===== src/rtl/dmem_ctrl_if.sv =====
// Bundle of the CPU-side request/response signals and the data-memory port
// used by dmem_ctrl. The master side is the CPU datapath plus the memory.
interface dmem_ctrl_if;
   logic        req;
   logic        we;
   logic [1:0]  size;
   logic        sign_ext;
   logic [31:0] addr;
   logic [31:0] wdata;
   logic [31:0] rdata;
   logic        busy;
   logic        done;
   logic        addr_err;
   logic        CS;
   logic        DM_R;
   logic        DM_W;
   logic [31:0] mem_addr;
   logic [31:0] mem_wdata;
   logic [31:0] mem_rdata;

   modport master (
      output req, we, size, sign_ext, addr, wdata, mem_rdata,
      input  rdata, busy, done, addr_err, CS, DM_R, DM_W, mem_addr, mem_wdata
   );

   modport slave (
      input  req, we, size, sign_ext, addr, wdata, mem_rdata,
      output rdata, busy, done, addr_err, CS, DM_R, DM_W, mem_addr, mem_wdata
   );
endinterface


===== src/rtl/dmem_ctrl.sv =====
// Byte/halfword/word load-store controller for a word-only data memory.
// Sub-word stores run as read-modify-write; misaligned requests never reach memory.
module dmem_ctrl #(
   parameter int ADDR_W = 8
) (
   input logic        clk,
   input logic        reset,
   dmem_ctrl_if.slave bus
);

   typedef enum logic [1:0] {
      IDLE = 2'd0,
      RD   = 2'd1,
      WR   = 2'd2,
      DONE = 2'd3
   } state_t;

   state_t              state_r;
   logic                we_r;
   logic [1:0]          size_r;
   logic                sign_ext_r;
   logic [ADDR_W+1:0]   addr_r;
   logic [31:0]         wdata_r;
   logic [31:0]         word_r;
   logic [31:0]         rdata_r;
   logic                busy_r;
   logic                done_r;
   logic                addr_err_r;
   logic                bad_s;
   logic [31:0]         word_addr_s;

   function automatic logic misaligned(input logic [1:0] sz, input logic [1:0] lo);
      case (sz)
         2'b00:   misaligned = 1'b0;
         2'b01:   misaligned = lo[0];
         2'b10:   misaligned = (lo != 2'b00);
         default: misaligned = 1'b1;
      endcase
   endfunction

   function automatic logic [31:0] format_load(input logic [31:0] word, input logic [1:0] sz,
                                               input logic sx, input logic [1:0] lo);
      logic [7:0]  b;
      logic [15:0] h;
      case (lo)
         2'b00:   b = word[7:0];
         2'b01:   b = word[15:8];
         2'b10:   b = word[23:16];
         default: b = word[31:24];
      endcase
      h = lo[1] ? word[31:16] : word[15:0];
      case (sz)
         2'b00:   format_load = {{24{sx & b[7]}}, b};
         2'b01:   format_load = {{16{sx & h[15]}}, h};
         default: format_load = word;
      endcase
   endfunction

   // Replace only the addressed lane; a word store takes the store data whole.
   function automatic logic [31:0] merge_store(input logic [31:0] word, input logic [31:0] wd,
                                               input logic [1:0] sz, input logic [1:0] lo);
      merge_store = word;
      case (sz)
         2'b00: begin
            case (lo)
               2'b00:   merge_store[7:0]   = wd[7:0];
               2'b01:   merge_store[15:8]  = wd[7:0];
               2'b10:   merge_store[23:16] = wd[7:0];
               default: merge_store[31:24] = wd[7:0];
            endcase
         end
         2'b01: begin
            if (lo[1]) merge_store[31:16] = wd[15:0];
            else       merge_store[15:0]  = wd[15:0];
         end
         default: merge_store = wd;
      endcase
   endfunction

   assign bad_s       = misaligned(bus.size, bus.addr[1:0]);
   assign word_addr_s = {{(32-ADDR_W){1'b0}}, addr_r[ADDR_W+1:2]};

   assign bus.rdata    = rdata_r;
   assign bus.busy     = busy_r;
   assign bus.done     = done_r;
   assign bus.addr_err = addr_err_r;

   // Memory strobes, address and write word decoded from the current state.
   always_comb begin
      bus.CS        = 1'b0;
      bus.DM_R      = 1'b0;
      bus.DM_W      = 1'b0;
      bus.mem_addr  = 32'h0000_0000;
      bus.mem_wdata = 32'h0000_0000;
      case (state_r)
         RD: begin
            bus.CS       = reset;
            bus.DM_R     = reset;
            bus.mem_addr = word_addr_s;
         end
         WR: begin
            bus.CS        = reset;
            bus.DM_W      = reset;
            bus.mem_addr  = word_addr_s;
            bus.mem_wdata = merge_store(word_r, wdata_r, size_r, addr_r[1:0]);
         end
         DONE:    bus.mem_addr = word_addr_s;
         default: bus.mem_addr = 32'h0000_0000;
      endcase
   end

   // Access sequencer with registered status and load data.
   always_ff @(posedge clk) begin
      if (!reset) begin
         state_r    <= IDLE;
         we_r       <= 1'b0;
         size_r     <= 2'b00;
         sign_ext_r <= 1'b0;
         addr_r     <= '0;
         wdata_r    <= 32'h0000_0000;
         word_r     <= 32'h0000_0000;
         rdata_r    <= 32'h0000_0000;
         busy_r     <= 1'b0;
         done_r     <= 1'b0;
         addr_err_r <= 1'b0;
      end else begin
         done_r     <= 1'b0;
         addr_err_r <= 1'b0;
         case (state_r)
            IDLE: begin
               if (bus.req) begin
                  we_r       <= bus.we;
                  size_r     <= bus.size;
                  sign_ext_r <= bus.sign_ext;
                  addr_r     <= bus.addr[ADDR_W+1:0];
                  wdata_r    <= bus.wdata;
                  busy_r     <= 1'b1;
                  if (bad_s) begin
                     state_r    <= DONE;
                     done_r     <= 1'b1;
                     addr_err_r <= 1'b1;
                  end else if (!bus.we || bus.size != 2'b10) begin
                     state_r <= RD;
                  end else begin
                     state_r <= WR;
                  end
               end else begin
                  busy_r <= 1'b0;
               end
            end
            RD: begin
               word_r <= bus.mem_rdata;
               if (!we_r) begin
                  rdata_r <= format_load(bus.mem_rdata, size_r, sign_ext_r, addr_r[1:0]);
                  state_r <= DONE;
                  done_r  <= 1'b1;
               end else begin
                  state_r <= WR;
               end
            end
            WR: begin
               state_r <= DONE;
               done_r  <= 1'b1;
            end
            DONE: begin
               state_r <= IDLE;
               busy_r  <= 1'b0;
            end
            default: begin
               state_r <= IDLE;
               busy_r  <= 1'b0;
            end
         endcase
      end
   end

endmodule

===== src/flat_wrapper.sv =====
// flat-port wrapper written by rule: the top's interface ports become plain ports
module dmem_ctrl_flat 
#(
   parameter int ADDR_W = 8
)
  (clk, reset, bus_req, bus_we, bus_size, bus_sign_ext, bus_addr, bus_wdata, bus_mem_rdata, bus_rdata, bus_busy, bus_done, bus_addr_err, bus_CS, bus_DM_R, bus_DM_W, bus_mem_addr, bus_mem_wdata);
  dmem_ctrl_if bus_i ();
  input logic clk;
  input logic reset;
  input wire logic [$bits(bus_i.req)-1:0] bus_req;
  input wire logic [$bits(bus_i.we)-1:0] bus_we;
  input wire logic [$bits(bus_i.size)-1:0] bus_size;
  input wire logic [$bits(bus_i.sign_ext)-1:0] bus_sign_ext;
  input wire logic [$bits(bus_i.addr)-1:0] bus_addr;
  input wire logic [$bits(bus_i.wdata)-1:0] bus_wdata;
  input wire logic [$bits(bus_i.mem_rdata)-1:0] bus_mem_rdata;
  output wire logic [$bits(bus_i.rdata)-1:0] bus_rdata;
  output wire logic [$bits(bus_i.busy)-1:0] bus_busy;
  output wire logic [$bits(bus_i.done)-1:0] bus_done;
  output wire logic [$bits(bus_i.addr_err)-1:0] bus_addr_err;
  output wire logic [$bits(bus_i.CS)-1:0] bus_CS;
  output wire logic [$bits(bus_i.DM_R)-1:0] bus_DM_R;
  output wire logic [$bits(bus_i.DM_W)-1:0] bus_DM_W;
  output wire logic [$bits(bus_i.mem_addr)-1:0] bus_mem_addr;
  output wire logic [$bits(bus_i.mem_wdata)-1:0] bus_mem_wdata;
  assign bus_i.req = bus_req;
  assign bus_i.we = bus_we;
  assign bus_i.size = bus_size;
  assign bus_i.sign_ext = bus_sign_ext;
  assign bus_i.addr = bus_addr;
  assign bus_i.wdata = bus_wdata;
  assign bus_i.mem_rdata = bus_mem_rdata;
  assign bus_rdata = bus_i.rdata;
  assign bus_busy = bus_i.busy;
  assign bus_done = bus_i.done;
  assign bus_addr_err = bus_i.addr_err;
  assign bus_CS = bus_i.CS;
  assign bus_DM_R = bus_i.DM_R;
  assign bus_DM_W = bus_i.DM_W;
  assign bus_mem_addr = bus_i.mem_addr;
  assign bus_mem_wdata = bus_i.mem_wdata;
  dmem_ctrl #(.ADDR_W(ADDR_W)) u_core (.clk(clk), .reset(reset), .bus(bus_i));
endmodule

===== config.mk =====
export PLATFORM = ihp-sg13g2
export DESIGN_NAME = dmem_ctrl_flat
export DESIGN_NICKNAME = d
export VERILOG_FILES = /design/src/rtl/dmem_ctrl_if.sv /design/src/rtl/dmem_ctrl.sv /design/src/flat_wrapper.sv
export SDC_FILE = /design/constraint.sdc
export NUM_CORES = 1
export LEC_CHECK = 0
export BUFFER_PORTS_ARGS = -buffer_cell sg13g2_buf_2
export CAP_MARGIN = 20
export CORE_ASPECT_RATIO = 2
export CORE_MARGIN = 20
export CORE_UTILIZATION = 45
export DETAILED_ROUTE_END_ITERATION = 16
export GPL_ROUTABILITY_DRIVEN = 0
export PLACE_DENSITY = 0.81
export SYNTH_ARGS = -nofsm -noshare
export SYNTH_HDL_FRONTEND = slang
export SYNTH_SLANG_ARGS = --single-unit

===== constraint.sdc =====
create_clock -name clk -period 1.05 [get_ports clk]
set_clock_uncertainty 0.05 [all_clocks]
set_input_delay 0.1575 -clock clk [delete_from_list [all_inputs] [get_ports clk]]
set_output_delay 0.1575 -clock clk [all_outputs]
set_load 0.005 [all_outputs]

# --- After elaboration in Yosys (flattened, before gate mapping) ---
# Index checks and enable logic that the tools add are counted.
totals:
  register_bits: 115
  latch_bits: 0
  ramBits: 0
  rom_bits: 0
  in_bits: 103
  output_inout_bits: 102
  wordCells: 68
  n_memories: 0
classes:
  add_sub_neg: 0
  n_mul: 0
  div: 0
  magnitude_cmp: 0
  n_eq_ne: 10
  shifts: 0
  muxes: 30
  bitwise_logic: 3
  n_reduce_logical: 14
op_table:
  columns: ["operator", "n"]
  rows:
  - ["32-bit case mux with 2 select lines", 2]
  - ["8-bit two-way mux", 8]
  - ["16-bit two-way mux", 3]
  - ["32-bit two-way mux", 1]
  - ["8-bit case mux with 3 select lines", 1]
  - ["2-bit by 1-bit equality test with 1-bit output (second input constant)", 4]
  - ["2-bit equality test (second input constant)", 4]
  - ["2-bit zero test", 4]
  - ["1-bit two-way mux", 8]
  - ["2-bit case mux with 4 select lines", 1]
  - ["2-bit two-way mux", 3]
  - ["1-bit case mux with 3 select lines", 2]
  - ["2-bit AND reduction", 3]
  - ["3-bit OR reduction", 2]
  - ["2-bit != test (second input constant)", 2]
  - ["2-bit nonzero test", 2]
  - ["1-bit AND", 2]
  - ["1-bit case mux with 2 select lines", 1]
  - ["2-bit OR reduction", 1]
  - ["1-bit zero test", 1]
  - ["1-bit logical OR", 1]
  - ["1-bit inverter", 1]

# --- Longest topological paths before layout ---
# Gate-level depths: netlist of the first run.
logic_depth:
  ltp_word: 7
  ltp_mapped: 8
  depth_no_buf: 4

# --- Least setup slack after synthesis of the first run ---
# Ideal clock, no wire load.
synth_path:
  path_kind: "register to register"
  startpoint: "reg u_core.state_r[1]"
  endpoint: "reg u_core.wdata_r[25]"
  setup_time_ns: 0.117
  t_arrival_ns: 0.923
  required_ns: 0.883
  path_slack_ns: -0.040
  stages_incl_launch_ff: 8
  n_path_buf: 3
  period_less_slack_ns: 1.090
  path_cell_list: "dfrbpq_1 -> nor2_2 -> and2_1 -> buf_8 -> buf_16 -> buf_16 -> mux2_2 -> and2_1"
synth_via:
  elab_chain_len: 2
synth_lines:
  columns: ["element", "line", "text"]
  rows:
  - ["start: declaration", "dmem_ctrl.sv:18", "state_t state_r;"]
  - ["start signal: assignment", "dmem_ctrl.sv:115", "state_r <= IDLE;"]
  - ["start signal: assignment", "dmem_ctrl.sv:139", "state_r <= DONE;"]
  - ["start signal: assignment", "dmem_ctrl.sv:143", "state_r <= RD;"]
  - ["2-bit zero test", "dmem_ctrl.sv:129", "case (state_r)"]
  - ["2-bit AND reduction (no source line)", null, null]
  - ["end signal: assignment", "dmem_ctrl.sv:136", "wdata_r <= bus.wdata;"]
  - ["end: declaration", "dmem_ctrl.sv:23", "logic [31:0] wdata_r;"]
# Every way passes these cells.
# A chain may end at the register's enable or synchronous reset.

# --- Worst setup path after layout of the first run ---
layout_path:
  startpoint: "reg u_core.addr_r[1]"
  endpoint: "out bus_mem_wdata[8]"
layout_via:
  elab_chain_len: 4
  word_cells_on_any_way: 5
  classes_between: "1 x eq/ne; 4 x mux"
layout_lines:
  columns: ["element", "line", "text"]
  rows:
  - ["start: declaration", "dmem_ctrl.sv:22", "logic [ADDR_W+1:0] addr_r;"]
  - ["start signal: assignment", "dmem_ctrl.sv:135", "addr_r <= bus.addr[ADDR_W+1:0];"]
  - ["2-bit by 1-bit equality test with 1-bit output", "dmem_ctrl.sv:65", "case (lo)"]
  - ["8-bit two-way mux", "dmem_ctrl.sv:65", null]
  - ["32-bit case mux with 2 select lines *", "dmem_ctrl.sv:63", "case (sz)"]
  - ["32-bit two-way mux *", "dmem_ctrl.sv:95", "case (state_r)"]
  - ["end: declaration", "flat_wrapper.sv:25", "output wire logic [$bits(bus_i.mem_wdata)-1:0] bus_mem_wdata;"]
# Every way passes the cells marked *; elsewhere a longest branch is shown, timed or not.

==> flow_metrics.tcl, run 1 <==
set metrics [dict create \
    drv_fanout 1 \
    total_leakage_power_nw 606.5 \
    die_area_mm2 0.04164 \
    initial_core_util_pct 46.42 \
    grt.overflow.total 0 \
    synth_area_mm2 0.01183 \
    synth_area_leader_cell "dfrbpq_1" \
    grt_pass1_wl_mm 53.45 \
    synth-seq-area-share_pct 47.64 \
    fin_crit_ps 1518 \
    numCtsBuffers 49 \
    dp_slack_ps -146.1 \
    clk-insertion-delay-late_ps 370 \
    htree_levels 5 \
    critPathMaxStageDelay_ps 240 \
    cp_num_buf_inv 2 \
    core_area_mm2 0.02548 \
    violations "max-fanout violations, negative setup slack" \
    ys_warn_count 1 \
    num_vias 7400 \
    netlist.area_leader.share_pct 47.64 \
    drtAntennaViolNets 0 \
    hold_viol 0 \
    grt_setup_unrepaired "yes" \
    critPathMaxFanout 6 \
    crit_path_end_kind "output pin" \
    num_tap_cells 0 \
    drt_wl_total_mm 39.64 \
    drv_cap 0 \
    cp_cell_sequence "nor2b_2 -> or2_2 -> buf_2 -> a22oi_1 -> a21oi_2 -> buf_2" \
    synth_cell_types 32 \
    tightest_slew_ps 300.7 \
    crit_top_cell "buf_2" \
    viasPerCell 6.126 \
    grt_max_degree 17 \
    cpMaxStageDelayCell "dfrbpq_2" \
    synth_common_cells "dfrbpq_1 (115), a21oi_1 (103), nand2_1 (83)" \
    reg2reg_from "u_core.addr_r[1]" \
    avgRoutedWirePerCell_um 32.81 \
    clkTransAtPathRegs_ps 30 \
    fmax_mhz 658.8 \
    critPathTopFamily "compound AO/OA/AOI/OAI gates" \
    ios 205 \
    cts.sinks 115 \
    r2r-end "u_core.bus.rdata[3]" \
    synth_cells 713 \
    powerDensity_mw_per_mm2 889.3 \
    drc_errors 0 \
    rrSetupSlack_ps -300 \
    grt_pass1_vias 6979 \
    reg2reg_depth 8 \
    fin_util_pct 76.01 \
    grt_use_total_pct 11.77 \
    cp.required_ps 840 \
    port-buffer-count 158 \
    root_buffer "buf_8" \
    fp.dieH_um 269.3 \
    antenna_found_initial 0 \
    first_iter_violations 685 \
    antenna_cells 0 \
    final_max_slew_viol_count 0 \
    criticalPathCategory "reg2out" \
    finalSetupViolations 144 \
    crit_arrival_ps 1310 \
    syn_to_final_growth_pct 63.76 \
    relSlewSlack_pct 88.01 \
    clockBufferDepth 3 \
    ys.flop_type "dfrbpq_1" \
    crit_cells 6 \
    fin_nets 1300 \
    yosys-top-cells-area "dfrbpq_1 (48%), mux2_1 (8.0%), a21oi_1 (7.9%), nand2_1 (5.1%), and2_1 (3.8%)" \
    cts_tree "built" \
    drt_pass1_iterations 5 \
    synth_seq_cells 115 \
    peakVddDrop_v 0.02375 \
    setup.worst_path.end "bus_mem_wdata[8]" \
    start_kind "flop" \
    synth_most_common_cell "dfrbpq_1" \
    hold_class "in2reg" \
    min_from "bus_wdata[28]" \
    setup_ws_ps -467.8 \
    place_hpwl_mm 25.02 \
    nFillCells 936 \
    crit_start "u_core.addr_r[1]" \
    fp.dieW_um 154.6 \
    num_rows 59 \
    drive_above_1_share_pct 40.56 \
    status "complete, but fails checks" \
    syn_area_per_cell_um2 16.59 \
    min_period_over_period_pct 144.6 \
]
==> layout make-up <==
cell class	count	area (um2)	area share [%]
tie	139	1009	5.209
inverter	12	70.76	0.3654
timing repair buffer	383	5113	26.40
sequential	115	5645	29.15
clock inverter	13	70.76	0.3654
multi-input combinational	497	5955	30.75
clock buffer	49	1504	7.767
==> layout by cell type (no fill, tap or decap) <==
master         count
and2_2             4
nand2_1           47
mux2_1            52
a21o_2             1
and4_1             2
dfrbpq_1         109
a21oi_1           31
inv_4              1
tielo             24
nand2b_1          33
buf_2            186
nor3_1             2
tiehi            115
nand3_1            3
inv_1             24
nand3b_1           2
nand2b_2           7
and2_1            46
mux4_1             2
buf_16            26
buf_1             57
dfrbpq_2           6
nand2_2           36
a22oi_1           29
nor2b_1           20
or2_2              1
a221oi_1           8
buf_4              8
nor2_1             4
o21ai_1           35
mux2_2            15
a21o_1             5
nor3_2            17
a21oi_2           73
buf_8             95
nor2b_2           11
dlygate4sd3_1     60
and3_1             8
nor2_2             3
==> where the power goes <==
part           switching [mW]  internal [mW]  total [mW]
Clock                    1.94           4.55        6.49
Combinational            1.68           2.15        3.83
Sequential              0.270           6.64        6.91
Total                    3.89           13.3        17.2
==> flip-flops by register name (all words and copies together) (netlist names), 2 cells and up <==
signal,flops
u_core.word_r,32
u_core.wdata_r,32
u_core.addr_r,10
u_core.size_r,2
u_core.bus.rdata,32
u_core.state_r,2
==> logic make-up after synthesis <==
kind of cell           after synthesis  synth area share, %
AOI/OAI and AO/OA                  182                15.00
buffers and inverters               99                8.040
DFF                                115                47.64
and+or+nand+nor                    246                18.04
muxes                               69                11.15
other                                2               0.1227
==> metal layers <==
layer	wire length (um)	part of all wire, %	global-route usage [%]	vias to the layer above
Metal3	14480	37	15.22	527
Metal2	20650	52	32.58	3491
Metal1	-	-	-	3369
Metal5	49	0.12	0	-
Metal4	4452	11	1.482	13
==> worst min path at each step <==
stage	to	depth (start not counted)	slack (ps)
after CTS	u_core.wdata_r[16]	3	0.2
after global routing	u_core.wdata_r[28]	3	-2
after floorplan	u_core.bus.rdata[30]	2	210
after global placement	u_core.word_r[14]	2	240
final	u_core.wdata_r[28]	3	20
after detailed placement	u_core.word_r[14]	2	240
==> worst register-to-register path: cells and delay by family (launching register included) <==
| kind | cells | stage delay, ps |
|---|---|---|
| AO/OA/AOI/OAI | 3 | 490 |
| buffers and inverters | 5 | 440 |
| flip-flops | 1 | 240 |
==> repair_timing <==
item / 4_1_cts / 5_1_grt
hold endpoints to repair: 75 / 7
setup buffers: 26 / 20
setup endpoints to repair: 124 / 149
hold buffers: 53 / 7
pin swaps: 52 / 50
gates resized for setup: 175 / 106
==> per-stage QoR <==
step	std cells	cell area [um2]	setup TNS, ps	hold WS [ps]	total power, mW
after global routing	1208	19370	-35740	-1.560	17.71
after floorplan	850	12820	-193.5	209.3	8.373
after detailed placement	1048	14790	-7114	242.0	9.429
after CTS	1189	18580	-18270	0.2094	16.54
final	1208	19370	-28440	24.98	17.22
after global placement	1048	14790	-5431	238.3	9.368
Power figures use the tool's default switching activity.
==> inputs of run 2 (changes only) <==
CTS_BUF_LIST = sg13g2_buf_16   (was unset)
RECOVER_POWER = 25   (was unset)
==> run 2 against run 1 <==
  * Setup slack improved by 84 ps
  * First-iteration DRC count rose by 13%
  * Combinational power is 2% higher
  * Total power is 16% higher
  * Critical path type unchanged
  * The flow still finishes with violations (max-fanout violations, negative setup slack)
  * Final area increased by 0.35%
  * Sequential share of layout area shrank 0.10 points
==> flow_metrics.tcl, run 2 (same netlist as run 1, synthesis figures left out) <==
set metrics [dict create \
    antenna_found_initial 0 \
    min_period_over_period_pct 136.6 \
    drc_errors 0 \
    drtAntennaViolNets 0 \
    crit_arrival_ps 1230 \
    clockBufferDepth 3 \
    peakVddDrop_v 0.01185 \
    cp_cell_sequence "buf_2 -> nor2_2 -> and2_2 -> buf_8 -> a22oi_1 -> a21oi_2 -> buf_2" \
    initial_core_util_pct 46.42 \
    wl_metal4_mm 5.027 \
    avgRoutedWirePerCell_um 35.93 \
    clk-insertion-delay-late_ps 290 \
    fmax_mhz 697.3 \
    final_common_cell "buf_2" \
    hold_viol 0 \
    final_max_slew_viol_count 0 \
    fin_hold_ws_ps 17.89 \
    fin_util_pct 76.28 \
    dr_wl_metal3_mm 15.14 \
    num_tap_cells 0 \
    start_kind "flop" \
    wirelength_metal2_mm 21.47 \
    die_area_mm2 0.04164 \
    viasPerCell 6.391 \
    violations "max-fanout violations, negative setup slack" \
    finalPower_mw 19.98 \
    grt_setup_unrepaired "yes" \
    critPathMaxStageDelay_ps 190 \
    finalSetupViolations 152 \
    drv_fanout 1 \
    antenna_cells 0 \
    fp.dieW_um 154.6 \
    drv_cap 0 \
    crit_path_end_kind "output pin" \
    place_hpwl_mm 25.02 \
    cts.sinks 115 \
    drt_wl_total_mm 41.71 \
    critPathMaxFanout 7 \
    core_area_mm2 0.02548 \
    nFillCells 970 \
    total_leakage_power_nw 601.4 \
    tightest_slew_ps 256.2 \
    first_iter_violations 776 \
    numCtsBuffers 49 \
    grt_pass1_vias 6849 \
    relSlewSlack_pct 89.78 \
    grt.overflow.total 0 \
    tns_ps -27270 \
    htree_levels 5 \
    root_buffer "buf_16" \
    num_rows 59 \
    crit_top_cell "buf_2" \
    grt_use_total_pct 12.10 \
    cts_tree "built" \
    num_vias 7420 \
    fp.dieH_um 269.3 \
    syn_to_final_growth_pct 64.33 \
    port-buffer-count 158 \
    cpMaxStageDelayCell "dfrbpq_2" \
    status "complete, but fails checks" \
    grt_pass1_wl_mm 54.34 \
    fin_nets 1253 \
    setup_ws_ps -384.0 \
    clkTransAtPathRegs_ps 20 \
    ios 205 \
    cp.required_ps 840 \
    final_cell_mix "buf_2 (176), tiehi (115), dfrbpq_1 (109)" \
    powerDensity_mw_per_mm2 1028 \
    drt_pass1_iterations 5 \
    dp_slack_ps -146.1 \
    drive_above_1_share_pct 42.38 \
    criticalPathCategory "reg2out" \
    grt_max_degree 17 \
    hold_class "in2reg" \
    fin_crit_ps 1434 \
]
## run 2: layout make-up
| type | count | area [um2] | area share, % |
|---|---|---|---|
| Timing Repair Buffer | 336 | 4416 | 22.72 |
| Inverter | 12 | 67.13 | 0.3454 |
| Multi-Input combinational cell | 497 | 6004 | 30.89 |
| Tie cell | 139 | 1009 | 5.191 |
| Clock inverter | 13 | 70.76 | 0.3641 |
| Sequential cell | 115 | 5645 | 29.04 |
| Clock buffer | 49 | 2223 | 11.44 |
## run 2: what timing repair did
item / 4_1_cts / 5_1_grt
setup buffers: 28 / 21
setup endpoints to repair: 137 / 152
endpoints found under the hold margin: 9 / 1
hold buffers: 9 / 1
resized for setup: 188 / 113
pin swaps: 62 / 56
## run 2: worst max-delay path, delay by kind of cell (launching register included)
kind / cells / cell delay, ps
buf+inv: 3 / 290
compound gates: 2 / 240
flops: 1 / 190
simple gates: 2 / 210
## run 2: final timing paths
| kind | start | endpoint | slack [ps] | depth (start not counted) |
|---|---|---|---|---|
| max | u_core.size_r[0] | bus_mem_wdata[14] | -380 | 7 |
| min | bus_mem_rdata[12] | u_core.word_r[12] | 20 | 3 |
| max reg2reg | u_core.size_r[0] | u_core.bus.rdata[6] | -240 | 6 |
| min reg2reg | u_core.bus.busy | u_core.bus.busy | 250 | 2 |
## run 2: per-stage QoR
stage | cell area [um2] | std cells
after floorplan | 12820 | 850
after CTS | 18640 | 1146
after detailed placement | 14790 | 1048
after global routing | 19430 | 1161
after global placement | 14790 | 1048
final | 19430 | 1161
## run 2: layer usage
layer	share of wire (%)	GRT usage [%]	vias up
Metal5	0.16	0	-
Metal4	12	1.068	9
Metal3	36	15.56	587
Metal2	51	34.04	3553
Metal1	-	-	3271
## run 2: power by group
part           internal [mW]  switching, mW
Sequential              6.64          0.275
Clock                   6.78           2.37
Combinational           2.15           1.75
==> inputs of run 3 (changes only) <==
--- a/config.mk
+++ b/config.mk
@@ -15,5 +15,4 @@
 export GPL_ROUTABILITY_DRIVEN = 0
 export PLACE_DENSITY = 0.81
-export RECOVER_POWER = 25
 export SYNTH_ARGS = -nofsm -noshare
 export SYNTH_HDL_FRONTEND = slang
==> constraint.sdc (replaced) <==
create_clock -name clk -period 1.05 [get_ports clk]
set_clock_uncertainty 0.05 [all_clocks]
set_input_delay 0.105 -clock clk [delete_from_list [all_inputs] [get_ports clk]]
set_output_delay 0.105 -clock clk [all_outputs]
set_load 0.005 [all_outputs]
==> run 3 against run 2 <==
  * The run still ends with max-fanout violations, negative setup slack unresolved
  * Clock power shrank 1%
  * Critical path depth decreased by 1
  * Utilization is 0.42 points higher
  * Routed wire length decreased by 4.6%
  * Fmax increased by 3.0%
  * Total power down 0.79%
  * Global-route usage fell by 0.63 points
  * Via count increased by 0.11%
==> flow_metrics.tcl, run 3 (same netlist as run 1, synthesis figures left out) <==
set metrics [dict create \
    min_to "u_core.word_r[26]" \
    drive_above_1_share_pct 38.78 \
    hold_class "in2reg" \
    first_iter_violations 759 \
    fmax_mhz 718.3 \
    critPathMaxFanout 7 \
    cp_cell_sequence "nor2b_2 -> and2_2 -> buf_8 -> a22oi_1 -> a21oi_2 -> buf_2" \
    setup_ws_ps -342.1 \
    top_layer_used "Metal5" \
    status "complete, but fails checks" \
    dr_wl_metal3_mm 14.57 \
    grt.overflow.total 0 \
    final_max_slew_viol_count 0 \
    antenna_cells 0 \
    htree_levels 5 \
    drv_cap 0 \
    drt_wl_total_mm 39.78 \
    ios 205 \
    syn_to_final_growth_pct 65.23 \
    r2r-end "u_core.bus.rdata[4]" \
    grt_pass1_wl_mm 51.62 \
    total_leakage_power_nw 606.0 \
    fin_crit_ps 1392 \
    drt_pass1_iterations 5 \
    grt_use_total_pct 11.47 \
    drtAntennaViolNets 0 \
    ff_latch_area_mm2 0.005645 \
    clkTransAtPathRegs_ps 20 \
    viasPerCell 6.360 \
    criticalPathCategory "reg2out" \
    crit_arrival_ps 1240 \
    cts.sinks 115 \
    critPathMaxStageDelay_ps 210 \
    finalPower_mw 19.82 \
    fp.dieH_um 269.3 \
    antenna_found_initial 0 \
    violations "max-fanout violations, negative setup slack" \
    num_tap_cells 0 \
    nFillCells 915 \
    drv_fanout 1 \
    place_inst 1053 \
    num_vias 7428 \
    place_hpwl_mm 24.82 \
    cts_tree "built" \
    crit_path_end_kind "output pin" \
    peakVddDrop_v 0.01425 \
    finalSetupViolations 134 \
    root_buffer "buf_16" \
    rrSetupSlack_ps -210 \
    multi_input_area_mm2 0.005822 \
    avgRoutedWirePerCell_um 34.06 \
    final_common_cell "buf_2" \
    final_cells 1168 \
    reg2reg_depth 8 \
    port-buffer-count 158 \
    whs_path_depth 3 \
    drc_errors 0 \
    cp_num_buf_inv 2 \
    tightest_slew_ps 277.6 \
    min_from "bus_mem_rdata[26]" \
    clockBufferDepth 3 \
    start_kind "flop" \
    die_area_mm2 0.04164 \
    numCtsBuffers 49 \
    grt_max_degree 17 \
    num_rows 59 \
    initial_core_util_pct 46.42 \
    cp.required_ps 890 \
    reg2reg_from "u_core.size_r[0]" \
    wl_metal4_mm 4.639 \
    core_area_mm2 0.02548 \
    relSlewSlack_pct 88.93 \
    fp.dieW_um 154.6 \
    grt_setup_unrepaired "yes" \
    powerDensity_mw_per_mm2 1014 \
    critPathTopFamily "simple AND/OR/NAND/NOR gates" \
    cpMaxStageDelayCell "dfrbpq_2" \
    clk-insertion-delay-late_ps 290 \
    final_cell_mix "buf_2 (180), tiehi (115), dfrbpq_1 (109)" \
    grt_pass1_vias 6653 \
    min_period_over_period_pct 132.6 \
    hold_viol 0 \
    fin_nets 1260 \
    wirelength_metal2_mm 20.49 \
]
==> run 3: cell count changes in the layout (fill, tap and decap cells not counted), sizes merged <==
cell | before | now
buf | 375 | 359
dlygate4sd3 | 10 | 33
==> run 3: through the flow <==
step | setup slack, ps | cell area (um2) | util (%) | hold WS, ps | setup TNS (ps)
after floorplan | -32.24 | 12820 | - | 156.8 | -193.5
after global placement | -177.9 | 14980 | 58.79 | 236.3 | -2679
after detailed placement | -175.5 | 14980 | 58.79 | 243.6 | -4490
after CTS | -330.8 | 18610 | 73.03 | 0.7238 | -12100
after global routing | -415.9 | 19540 | 76.70 | -6.259 | -23710
final | -342.1 | 19540 | 76.70 | 11.73 | -15050
==> run 3: timing repair <==
action	4_1_cts	5_1_grt
pin swaps	40	53
setup buffers	13	18
resized for setup	121	114
endpoints found under the hold margin	46	1
hold buffers	32	1
setup endpoints to repair	112	122
==> run 3: power by group <==
part	switching, mW	total [mW]	internal, mW
Combinational	1.67	3.86	2.19
Clock	2.26	9.05	6.78
Sequential	0.271	6.91	6.64
Total	4.21	19.8	15.6
==> run 3: area by class of cell <==
type	count	share of cell area, %
multi-input cells	497	29.80
flip-flops and latches	115	28.89
repair buffers	343	24.08
clock buffers	49	11.37
tie cells	139	5.162
clock inverters	13	0.3621
inverters	12	0.3435
==> run 3: worst max path at each step <==
stage	startpoint	end	slack (ps)	cells after the start
final	u_core.addr_r[0]	bus_mem_wdata[8]	-340	6
after global routing	u_core.size_r[0]	bus_mem_wdata[8]	-420	6
after CTS	u_core.size_r[0]	bus_mem_wdata[1]	-330	7
after detailed placement	u_core.addr_r[0]	u_core.bus.rdata[4]	-180	6
after global placement	u_core.addr_r[0]	u_core.bus.rdata[4]	-180	6
after floorplan	u_core.state_r[0]	u_core.wdata_r[25]	-30	7
==> run 3: worst min-delay path: stages <==
cell     delay (ps)
buf_2           110
nand2_2          40
a21oi_1          50
==> run 3: layer usage <==
metal   up-vias  track usage [%]
Metal2     3486            33.06
Metal1     3289                -
Metal4       18           0.5123
Metal5        -                0
Metal3      635            14.54
